[config.mk]
export PLATFORM = ihp-sg13g2
export DESIGN_NAME = fetch_unit
export DESIGN_NICKNAME = d
export VERILOG_FILES = /design/src/rtl/fetch_unit.sv
export SDC_FILE = /design/constraint.sdc
export NUM_CORES = 1
export LEC_CHECK = 0
export BUFFER_PORTS_ARGS = -buffer_cell sg13g2_buf_2
export CAP_MARGIN = 20
export CORE_UTILIZATION = 35
export CTS_CLUSTER_DIAMETER = 200
export CTS_CLUSTER_SIZE = 5
export DETAILED_ROUTE_END_ITERATION = 16
export PLACE_DENSITY_LB_ADDON = 0.08
export SLEW_MARGIN = 40
export SYNTH_ARGS = -nofsm -noshare
export SYNTH_HDL_FRONTEND = slang
export SYNTH_SLANG_ARGS = --single-unit
[constraint.sdc]
create_clock -name clk -period 1.54 [get_ports clk]
set_input_delay 0.231 -clock clk [delete_from_list [all_inputs] [get_ports clk]]
set_output_delay 0.231 -clock clk [all_outputs]
set_load 0.01 [all_outputs]
[src/rtl/fetch_unit.sv]
// Instruction fetch stage: owns the PC, issues word fetches to the I-cache and queues {instr, pc} toward decode.
// Define FETCH_PERF_EN to build the fetched-instruction and stall-cycle performance counters.
module fetch_unit #(
    parameter int                    ADDR_WIDTH = 32,
    parameter int                    DATA_WIDTH = 32,
    parameter int                    FQ_DEPTH   = 2,
    parameter logic [ADDR_WIDTH-1:0] RESET_PC   = ADDR_WIDTH'(32'h0000_0000)
) (
    input  logic                  clk,
    input  logic                  rst,
    output logic [ADDR_WIDTH-1:0] ic_addr,
    output logic                  ic_req,
    input  logic [DATA_WIDTH-1:0] ic_data,
    input  logic                  ic_valid,
    input  logic                  ic_stall,
    output logic                  ic_invalidate,
    input  logic                  redirect_valid,
    input  logic [ADDR_WIDTH-1:0] redirect_pc,
    input  logic                  fence_i,
    output logic                  if_valid,
    output logic [DATA_WIDTH-1:0] if_instr,
    output logic [ADDR_WIDTH-1:0] if_pc,
    input  logic                  if_ready,
    output logic [31:0]           perf_fetched,
    output logic [31:0]           perf_stall_cycles
);

    localparam int PTR_W = $clog2(FQ_DEPTH);
    localparam int CNT_W = PTR_W + 1;
    localparam logic [CNT_W-1:0]      FULL_COUNT = CNT_W'(FQ_DEPTH);
    localparam logic [ADDR_WIDTH-1:0] ALIGN_MASK = {{(ADDR_WIDTH-2){1'b1}}, 2'b00};

    logic [ADDR_WIDTH-1:0] pc;
    logic [DATA_WIDTH-1:0] fq_instr [FQ_DEPTH];
    logic [ADDR_WIDTH-1:0] fq_pc    [FQ_DEPTH];
    logic [PTR_W-1:0]      rd_ptr;
    logic [PTR_W-1:0]      wr_ptr;
    logic [CNT_W-1:0]      count;
    logic                  drop;
    logic                  pop;
    logic                  push;

    assign if_valid      = (count != '0);
    assign if_instr      = fq_instr[rd_ptr];
    assign if_pc         = fq_pc[rd_ptr];
    assign pop           = if_valid && if_ready;
    assign ic_req        = !redirect_valid && ((count < FULL_COUNT) || pop);
    assign ic_addr       = pc;
    assign push          = ic_req && ic_valid && !drop && !redirect_valid;
    assign ic_invalidate = redirect_valid && fence_i;

    // The PC only advances when its word is actually queued, so it stays put across a miss.
    always_ff @(posedge clk) begin
        if (rst) begin
            pc <= RESET_PC;
        end else if (redirect_valid) begin
            pc <= redirect_pc & ALIGN_MASK;
        end else if (push) begin
            pc <= pc + ADDR_WIDTH'(4);
        end
    end

    always_ff @(posedge clk) begin
        if (rst) begin
            rd_ptr <= '0;
            wr_ptr <= '0;
            count  <= '0;
            for (int i = 0; i < FQ_DEPTH; i++) begin
                fq_instr[i] <= '0;
                fq_pc[i]    <= '0;
            end
        end else if (redirect_valid) begin
            rd_ptr <= '0;
            wr_ptr <= '0;
            count  <= '0;
        end else begin
            if (push) begin
                fq_instr[wr_ptr] <= ic_data;
                fq_pc[wr_ptr]    <= pc;
                wr_ptr           <= wr_ptr + PTR_W'(1);
            end
            if (pop) begin
                rd_ptr <= rd_ptr + PTR_W'(1);
            end
            if (push && !pop) begin
                count <= count + CNT_W'(1);
            end else if (pop && !push) begin
                count <= count - CNT_W'(1);
            end
        end
    end

    // A redirect during a refill leaves one stale word still to come back; FENCE.I aborts the refill instead.
    always_ff @(posedge clk) begin
        if (rst) begin
            drop <= 1'b0;
        end else if (redirect_valid) begin
            if (fence_i) begin
                drop <= 1'b0;
            end else if (ic_stall) begin
                drop <= 1'b1;
            end else if (ic_valid) begin
                drop <= 1'b0;
            end
        end else if (drop && ic_valid) begin
            drop <= 1'b0;
        end
    end

`ifdef FETCH_PERF_EN
    logic [31:0] fetched_cnt;
    logic [31:0] stall_cnt;

    always_ff @(posedge clk) begin
        if (rst) begin
            fetched_cnt <= '0;
            stall_cnt   <= '0;
        end else begin
            if (push) begin
                fetched_cnt <= fetched_cnt + 32'd1;
            end
            if (ic_stall) begin
                stall_cnt <= stall_cnt + 32'd1;
            end
        end
    end

    assign perf_fetched      = fetched_cnt;
    assign perf_stall_cycles = stall_cnt;
`else
    assign perf_fetched      = '0;
    assign perf_stall_cycles = '0;
`endif

endmodule
==> flow_summary.json, run 1 <==
{
  "via_count": 6944,
  "gr-total-overflow": 0,
  "regArea_mm2": 0.00784,
  "placed_cells": 1321,
  "wl_per_cell_um": 24.9,
  "die_h_um": 241,
  "cts_buffer_depth": 3,
  "rows": 54,
  "chipWidth_um": 241,
  "metal4_length_um": 177,
  "cts_tree": "built",
  "failed_checks": "fanout limit",
  "area_growth_pct": 28.7,
  "synth_flop_cell": "dfrbpq_1",
  "synth_area_per_cell_um2": 15.6,
  "numCtsBuffers": 49,
  "grt_use_metal3_pct": 13.1,
  "hpwl_um": 27200,
  "globalRoutemetal2Util_pct": 18.6,
  "end_kind": "primary output",
  "timing.final.crit_share_pct": 92.4,
  "drv_fanout": 1,
  "cts_sinks": 160,
  "max_slew_margin_pct": 89.5,
  "worstPathArrival_ns": 1.19,
  "timing.final.crit_period_ns": 1.42,
  "yosysUniqueCellTypes": 34,
  "grt_usage_pct": 7.79,
  "antenna_cells": 0,
  "ys_ff_latch": 160,
  "drtAntennaViolNets": 0,
  "yosysSeqAreaShare_pct": 52.6,
  "startpoint_type": "register",
  "multi_input_area_mm2": 0.00488,
  "r2r_cells": 7,
  "die_area_mm2": 0.0583,
  "max_cap_violations": 0,
  "max-vdd-ir-drop_v": 0.0124,
  "vias_per_cell": 5.02,
  "hold_class": "primary input to register",
  "cp_max_fo": 8,
  "post_route_cells_drive_above_1_share_pct": 18.3,
  "outcome": "finished, violations left",
  "fin_nets": 1456,
  "setup-violations-final": 0,
  "grt_pass1_wl_um": 51900,
  "timing.fmax_ghz": 0.703,
  "leakagePower_nw": 1510,
  "rsz0062_at_grt": "false",
  "taps": 0,
  "busiest_layer": "Metal2",
  "instances_no_fill": 1383,
  "clock-root-buffer": "buf_8",
  "port_buffers": 163,
  "holdPathStages": 3,
  "path_clk_slew_ns": 0.03,
  "fillers": 2650,
  "grt_pass1_vias": 7375,
  "remaining_drc_errors": 0,
  "first_pass_iters": 4,
  "grt_max_degree": 17,
  "cts_max_level": 5,
  "wl_metal2_um": 18400,
  "yosysWarnings": 1,
  "finalMaxSlewViolations": 0,
  "clock_latency_ns": 0.37,
  "core_area_mm2": 0.0420,
  "tns_ns": 0,
  "grt_use_metal4_pct": 0,
  "syn_inst": 957,
  "worstPathRequired_ns": 1.31,
  "syn_area_mm2": 0.0149,
  "route.metal3.wl_um": 15900,
  "critPathKind": "register to primary output",
  "drt_iter0_markers": 260,
  "skew_ns": 0.00561,
  "post-place-ws_ns": 0.00536,
  "place_congestion": 0.523,
  "power_density_mw_per_mm2": 570,
  "ioPinCount": 234,
  "finalHoldViolCount": 0,
  "wl_um": 34400,
  "fin_ws_ns": 0.117,
  "antenna_found_initial": 0,
  "tightest_slew_ns": 0.262,
  "initial_core_util_pct": 35.5
}
==> flip-flops by register name, summed over array words and instances, names as in the netlist, named ones only <==
register	flops
rd_ptr	1
count	2
wr_ptr	1
ic_addr	30
fq_pc	60
fq_instr	64
drop	1
==> per-stage QoR <==
step                power (mW)  hold slack, ns  util (%)  area, um2
global placement          6.50           0.293      41.6      17500
global route              11.3         0.00908      45.7      19200
floorplan                 6.28           0.281         -      16600
detailed placement        6.50           0.295      41.6      17500
CTS                       11.0         0.00233      45.6      19100
finish                    10.9          0.0348      45.7      19200
==> synthesized netlist by cell type (12+ instances only) <==
library cell / number / area (um2)
buf_1: 93 / 675
buf_4: 13 / 189
a22oi_1: 73 / 792
nor2_1: 15 / 109
nand3_1: 15 / 136
inv_1: 131 / 713
a21oi_1: 25 / 227
nand2_1: 143 / 1040
buf_8: 19 / 448
o21ai_1: 149 / 1350
buf_2: 16 / 145
dfrbpq_1: 160 / 7840
nor4_1: 12 / 131
xnor2_1: 14 / 203
==> cell families after synthesis <==
kind of cell	count (synthesis)	synth area share, %
buf+inv	273	14.6
flops	160	52.6
simple gates	251	14.4
xor+xnor	19	1.85
mux	2	0.243
compound gates	250	16.2
other cells	2	0.0973
==> per-layer routing <==
layer,up-vias,part of all wire (%)
Metal5,-,0
Metal4,0,0.51
Metal3,41,46
Metal2,3067,53
Metal1,3836,-
==> critical path, cell delays in order (launching register included) <==
cell and delay, ns:
dfrbpq_2 0.23, buf_8 0.11, buf_1 0.15, o21ai_1 0.19, buf_2 0.14
==> cell usage in the layout (no fill, tap or decap), drive strengths merged, types with 3 or more instances in the layout <==
cell type | Yosys | final
buf | 141 | 329
tiehi | 1 | 160
dfrbpq | 160 | 160
o21ai | 149 | 149
nand2 | 143 | 143
inv | 132 | 132
a22oi | 73 | 73
tielo | 1 | 68
a21oi | 25 | 25
nor2 | 16 | 16
nor4 | 16 | 16
nand3 | 15 | 15
xnor2 | 14 | 14
dlygate4sd3 | 0 | 12
and2 | 11 | 11
nand4 | 11 | 11
nor3 | 10 | 10
or2 | 8 | 8
nor2b | 8 | 8
xor2 | 5 | 5
and4 | 4 | 4
and3 | 4 | 4
nand2b | 4 | 4
a221oi | 3 | 3
==> area by class of cell <==
type                    count  share of cell area [%]
flip-flops and latches    160                    40.8
multi-input cells         522                    25.4
repair buffers            292                    13.5
tie cells                 228                    8.62
clock buffers              49                    7.83
inverters                 132                    3.77
==> path summary, 6_finish.rpt <==
path | startpoint | end | slack [ns]
hold / removal | ic_data[24] | fq_instr[0][24]$_SDFFCE_PN0P_ | 0.03
setup / recovery | register | if_pc[3] | 0.12
setup reg to reg | count[1]$_SDFFE_PP0P_ | fq_instr[1][30]$_SDFFCE_PN0P_ | 0.16
hold reg to reg | fq_instr[0][7]$_SDFFCE_PN0P_ | fq_instr[0][7]$_SDFFCE_PN0P_ | 0.30
==> where the power goes <==
part	switching (mW)	total, mW	internal (mW)
sequential	0.0431	5.82	5.78
combinational	0.416	0.650	0.234
clock	1.38	4.46	3.08
total	1.84	10.9	9.09
==> what timing repair did <==
item	CTS	global route
endpoints found under the setup margin	22	19
resized for setup	2	5
setup buffers	0	1
hold endpoints to repair	10	2
pin swaps	0	1
hold buffers	10	2
Power figures use the tool's default switching activity.
==> run 2: changes to the inputs <==
--- a/config.mk
+++ b/config.mk
@@ -5,12 +5,12 @@
 export SDC_FILE = /design/constraint.sdc
 export NUM_CORES = 1
 export LEC_CHECK = 0
-export BUFFER_PORTS_ARGS = -buffer_cell sg13g2_buf_2
 export CAP_MARGIN = 20
 export CORE_UTILIZATION = 35
 export CTS_CLUSTER_DIAMETER = 200
 export CTS_CLUSTER_SIZE = 5
 export DETAILED_ROUTE_END_ITERATION = 16
+export DONT_BUFFER_PORTS = 1
 export PLACE_DENSITY_LB_ADDON = 0.08
 export SLEW_MARGIN = 40
 export SYNTH_ARGS = -nofsm -noshare
==> constraint.sdc (replaced) <==
create_clock -name clk -period 1.4 [get_ports clk]
set_input_delay 0.21 -clock clk [delete_from_list [all_inputs] [get_ports clk]]
set_output_delay 0.21 -clock clk [all_outputs]
set_load 0.01 [all_outputs]
==> run 2 against run 1 <==
The flow still finishes with violations (fanout limit); worst setup slack worse by 0.020 ns; sequential share of layout area up 0.87 points; largest cell class unchanged; register-to-register slack worse by 0.06 ns; via count down 2.9%; wire length up 1.4%; non-clock buffer count down 102; power up 9.6%; clock power up 10%.
==> flow_summary.json, run 2 (synthesis gave the netlist of run 1 again) <==
{
  "rsz0062_at_grt": "true",
  "cp_max_fo": 8,
  "max_slew_margin_pct": 89.5,
  "skew_ns": 0.00706,
  "clock_latency_ns": 0.37,
  "crit_chain": "buf_2, buf_8, buf_8, o21ai_1",
  "path_clk_slew_ns": 0.03,
  "timing.final.crit_share_pct": 93.0,
  "wl_um": 34900,
  "p_switching_mw": 2.01,
  "fin_ws_ns": 0.0974,
  "remaining_drc_errors": 0,
  "leakagePower_nw": 1540,
  "timing.fmax_ghz": 0.768,
  "area_growth_pct": 26.1,
  "post-route-cell-area_mm2": 0.0188,
  "max-vdd-ir-drop_v": 0.00825,
  "first_pass_iters": 4,
  "layout_commonest_cell": "tiehi",
  "placed_cell_area_mm2": 0.0162,
  "combPwrFrac_pct": 5.6,
  "finalMaxSlewViolations": 0,
  "crit_buf_inv": 3,
  "port_buffers": 0,
  "numCtsBuffers": 49,
  "seqPwrFrac_pct": 53.4,
  "fin_hold_ws_ns": 0.00323,
  "antenna_cells": 0,
  "initial_core_util_pct": 35.5,
  "instances_no_fill": 1281,
  "cts_buffer_depth": 3,
  "post_route_cells_drive_above_1_share_pct": 9.29,
  "tns_ns": 0,
  "setup-violations-final": 0,
  "tightest_slew_ns": 0.264,
  "die_h_um": 241,
  "grt_max_degree": 34,
  "power_density_mw_per_mm2": 638,
  "gr-total-overflow": 0,
  "critPathKind": "register to primary output",
  "intPower_mw": 9.98,
  "grt_usage_pct": 7.99,
  "timing.final.crit_period_ns": 1.30,
  "end_kind": "primary output",
  "cp_common_cell": "buf_8",
  "fin_util_pct": 44.7,
  "hpwl_um": 26900,
  "antenna_found_initial": 0,
  "hold_class": "primary input to register",
  "rrSetupSlack_ns": 0.1,
  "post-place-ws_ns": -0.127,
  "placed_cells": 1162,
  "outcome": "finished, violations left",
  "cp_top_family": "buffers and inverters",
  "failed_checks": "fanout limit",
  "registers.top_by_ff_count": "fq_instr",
  "rows": 54,
  "worst_r2r_endpoint": "ic_addr[26]$_SDFFE_PP0P_",
  "cts_tree": "built",
  "clock-root-buffer": "buf_8",
  "drtAntennaViolNets": 0,
  "finalHoldViolCount": 0,
  "via_count": 6743,
  "crit_end": "if_pc[30]",
  "slowest_stage": "dfrbpq_2",
  "die_area_mm2": 0.0583,
  "ioPinCount": 234,
  "cts_sinks": 160,
  "cts_max_level": 5,
  "worstPathRequired_ns": 1.19,
  "vias_per_cell": 5.26,
  "max_cap_violations": 0,
  "wl_per_cell_um": 27.3,
  "place_congestion": 0.506,
  "max_stage_delay_ns": 0.24,
  "final_cell_mix": "160 x tiehi, 159 x dfrbpq_1, 149 x o21ai_1",
  "drt_iter0_markers": 282,
  "startpoint_type": "register",
  "grt_pass1_vias": 7109,
  "p_sw_share_pct": 16.8,
  "r2r_cells": 6,
  "fin_nets": 1354,
  "p_clk_share_pct": 41.1,
  "largest_register_ffs": 64,
  "grt_pass1_wl_um": 52000,
  "regToRegStartpoint": "ic_addr[14]$_SDFFE_PP0P_",
  "finalPower_mw": 12.0,
  "chipWidth_um": 241,
  "drv_fanout": 1,
  "taps": 0,
  "core_area_mm2": 0.0420,
  "worst-path-stages": 4,
  "worstPathArrival_ns": 1.09
}
[run 2: cell types whose count changed in the layout (fill, tap and decap cells not counted)]
cell           delta
nor2_1            -1
buf_4             +8
dlygate4sd3_1    +43
buf_8             +9
nor2_2            +1
nor4_2            +2
buf_1             -8
buf_2           -154
nor4_1            -2
[run 2: repair_timing]
| action | in CTS | in global routing |
|---|---|---|
| resized for setup | 3 | 15 |
| pin swaps | 0 | 12 |
| setup endpoints to repair | 65 | 110 |
| setup buffers | 3 | 10 |
| hold endpoints to repair | 90 | 0 |
| hold buffers | 55 | 0 |
[run 2: final cells by class]
type                            instances  area, um2
Tie cell                              228       1650
Fill cell                            2605      23200
Sequential cell                       160       7840
Multi-Input combinational cell        522       4910
Timing Repair Buffer                  190       2170
Inverter                              132        724
Clock buffer                           49       1500
[run 2: power groups by stage]
stage	logic [mW]	clock network [mW]	registers, mW
2_1_floorplan	0.447	0	6.46
3_3_place_gp	0.537	0	6.45
3_5_place_dp	0.538	0	6.45
4_1_cts	0.658	5.03	6.40
5_1_grt	0.761	5.25	6.40
6_report	0.669	4.92	6.40
[run 2: how the worst min path moves through the flow]
stage | from | endpoint | slack [ns] | cells past startpoint
2_1_floorplan | fq_instr[0][0]$_SDFFCE_PN0P_ | fq_instr[0][0]$_SDFFCE_PN0P_ | 0.28 | 2
3_3_place_gp | fq_instr[0][27]$_SDFFCE_PN0P_ | fq_instr[0][27]$_SDFFCE_PN0P_ | 0.29 | 2
3_5_place_dp | fq_pc[0][15]$_SDFFCE_PN0P_ | fq_pc[0][15]$_SDFFCE_PN0P_ | 0.30 | 2
4_1_cts | redirect_pc[22] | ic_addr[22]$_SDFFE_PP0P_ | 0.003 | 2
5_1_grt | redirect_pc[22] | ic_addr[22]$_SDFFE_PP0P_ | 0.0005 | 2
6_report | redirect_valid | drop$_SDFFE_PP0P_ | 0.003 | 2
[run 2: layer usage]
layer | wire, um | GRT usage [%] | up-vias
Metal3 | 16300 | 13.7 | 66
Metal4 | 446 | 0 | 0
Metal5 | 0 | 0 | -
Metal2 | 18200 | 18.7 | 3045
Metal1 | - | - | 3632
==> run 3: changes to the inputs <==
--- a/config.mk
+++ b/config.mk
@@ -12,6 +12,8 @@
 export DETAILED_ROUTE_END_ITERATION = 16
 export DONT_BUFFER_PORTS = 1
 export PLACE_DENSITY_LB_ADDON = 0.08
+export REMOVE_ABC_BUFFERS = 1
+export SETUP_SLACK_MARGIN = 0.1
 export SLEW_MARGIN = 40
 export SYNTH_ARGS = -nofsm -noshare
 export SYNTH_HDL_FRONTEND = slang
==> constraint.sdc (replaced) <==
create_clock -name clk -period 1.2 [get_ports clk]
set_input_delay 0.18 -clock clk [delete_from_list [all_inputs] [get_ports clk]]
set_output_delay 0.18 -clock clk [all_outputs]
set_load 0.01 [all_outputs]
==> run 3 against run 2 <==
The flow finishes with violations (fanout limit, setup timing); worst setup slack worse by 0.17 ns; combinational power up 63%; hold slack improved by 0.0047 ns; critical path depth increased by 4; sequential share of layout area down 6.4 points; clock-buffer cell count unchanged; non-clock buffer count increased by 102; clock power rose by 18%; critical path type is now register to register; largest cell class unchanged; largest power group unchanged.
==> flow_summary.json, run 3 (synthesis gave the netlist of run 1 again) <==
{
  "cts_sinks": 160,
  "remaining_drc_errors": 0,
  "clock_latency_ns": 0.38,
  "worstPathArrival_ns": 1.51,
  "antenna_found_initial": 0,
  "timing.fmax_ghz": 0.786,
  "rows": 54,
  "slowest_stage": "and4_2",
  "critPathKind": "register to register",
  "hpwl_um": 26200,
  "busiest_layer": "Metal2",
  "layout_commonest_cell": "tiehi",
  "fin_ws_ns": -0.0720,
  "wl_um": 36300,
  "max_slew_margin_pct": 88.6,
  "drt_iter0_markers": 281,
  "ioPinCount": 234,
  "instances_no_fill": 1383,
  "placed_cell_area_mm2": 0.0168,
  "worstPathRequired_ns": 1.43,
  "vias_per_cell": 5.07,
  "max_stage_delay_ns": 0.20,
  "worstHoldEndpoint": "ic_addr[16]$_SDFFE_PP0P_",
  "timing.final.crit_period_ns": 1.27,
  "startpoint_type": "register",
  "cp_max_fo": 3,
  "chipWidth_um": 241,
  "place_congestion": 0.534,
  "cts_buffer_depth": 3,
  "tightest_slew_ns": 0.285,
  "die_area_mm2": 0.0583,
  "failed_checks": "fanout limit, setup timing",
  "grt_pass1_wl_um": 53200,
  "fillers": 2428,
  "taps": 0,
  "crit_chain": "and4_2, buf_2, nand4_1, buf_2, buf_2, nor4_2, xnor2_1, a21oi_1",
  "wl_per_cell_um": 26.2,
  "globalRoutemetal2Util_pct": 19.0,
  "holdPathStages": 3,
  "post_route_cells_drive_above_1_share_pct": 17.5,
  "grt_max_degree": 28,
  "skew_ns": 0.0211,
  "cts_tree": "built",
  "hp-start": "redirect_valid",
  "area_growth_pct": 49.0,
  "largest_register_ffs": 64,
  "grt_usage_pct": 8.08,
  "initial_core_util_pct": 35.5,
  "finalHoldViolCount": 0,
  "first_pass_iters": 4,
  "r2r_cells": 8,
  "timing.final.crit_share_pct": 106,
  "end_kind": "register",
  "final_cell_mix": "160 x tiehi, 156 x dfrbpq_1, 149 x o21ai_1",
  "gr-total-overflow": 0,
  "regArea_mm2": 0.00785,
  "post-route-cell-area_mm2": 0.0222,
  "worst_r2r_endpoint": "ic_addr[21]$_SDFFE_PP0P_",
  "cts_max_level": 5,
  "port_buffers": 0,
  "fin_nets": 1456,
  "cp_common_cell": "buf_2",
  "grt_use_metal3_pct": 13.8,
  "outcome": "finished, violations left",
  "drv_fanout": 2,
  "power_density_mw_per_mm2": 646,
  "setup-violations-final": 15,
  "clock-root-buffer": "buf_8",
  "grt_use_metal4_pct": 0,
  "drtAntennaViolNets": 0,
  "multi_input_area_mm2": 0.00518,
  "registers.top_by_ff_count": "fq_instr",
  "core_area_mm2": 0.0420,
  "finalMaxSlewViolations": 0,
  "leakagePower_nw": 1410,
  "regToRegStartpoint": "ic_addr[11]$_SDFFE_PP0P_",
  "post-place-ws_ns": -0.0807,
  "max_cap_violations": 0,
  "max-vdd-ir-drop_v": 0.0214,
  "die_h_um": 241,
  "grt_pass1_vias": 7305,
  "rrSetupSlack_ns": -0.07,
  "numCtsBuffers": 49,
  "rsz0062_at_grt": "true",
  "hold_class": "primary input to register",
  "placed_cells": 1190,
  "path_clk_slew_ns": 0.03,
  "fin_util_pct": 52.9,
  "antenna_cells": 0,
  "via_count": 7007
}
## run 3: cell count changes in the layout (fill, tap and decap cells not counted), moves of 13 or more
cell / previous run / this run
buf_1: 81 / 94
buf_16: 16 / 64
buf_8: 43 / 68
dlygate4sd3_1: 55 / 74
nand2_1: 143 / 117
nand2_2: 0 / 26
## run 3: repair_timing
action	in CTS	in global routing
hold buffers	69	5
endpoints found under the setup margin	210	210
gates resized for setup	101	135
hold endpoints to repair	97	8
setup buffers	31	37
pin swaps	92	77
## run 3: worst max-delay path by stage
| stage | start | to | slack [ns] | depth (start not counted) |
|---|---|---|---|---|
| floorplan | ic_valid | fq_instr[0][0]$_SDFFCE_PN0P_ | -1.70 | 4 |
| global placement | ic_valid | fq_instr[1][23]$_SDFFCE_PN0P_ | -0.04 | 8 |
| detailed placement | ic_valid | fq_pc[0][4]$_SDFFCE_PN0P_ | -0.08 | 7 |
| CTS | register | if_pc[23] | -0.07 | 4 |
| global route | ic_addr[11]$_SDFFE_PP0P_ | ic_addr[23]$_SDFFE_PP0P_ | -0.18 | 8 |
| finish | ic_addr[11]$_SDFFE_PP0P_ | ic_addr[21]$_SDFFE_PP0P_ | -0.07 | 8 |
## run 3: stage by stage
step           total power [mW]  hold slack [ns]  setup TNS [ns]
3_5_place_dp               8.22            0.245           -4.61
4_1_cts                    14.3          0.00192           -1.64
6_report                   14.3          0.00789          -0.360
3_3_place_gp               8.22            0.243           -2.28
2_1_floorplan              7.91            0.233         -210.46
5_1_grt                    14.8          0.00367           -6.87
## run 3: layout make-up
class | count | area share (%)
Timing Repair Buffer | 292 | 23.9
Clock buffer | 49 | 6.77
Tie cell | 228 | 7.45
Multi-Input combinational cell | 522 | 23.3
Sequential cell | 160 | 35.3
Inverter | 132 | 3.26
## run 3: per-layer routing
metal   up-vias  wire (um)
Metal1     3854          -
Metal2     3083      19300
Metal3       68      16600
Metal4        2        389
Metal5        -         14
## run 3: report_power, final
group	switching (mW)	total, mW	internal [mW]
registers	0.0396	7.46	7.42
logic	0.579	1.09	0.509
clock network	1.85	5.80	3.95
## run 3: worst max-delay path, delay by kind of cell (launching register included)
kind            cells  cell delay, ns
buf+inv             3            0.29
simple gates        3            0.47
xor+xnor            1            0.12
compound gates      1            0.07
flops               1            0.19
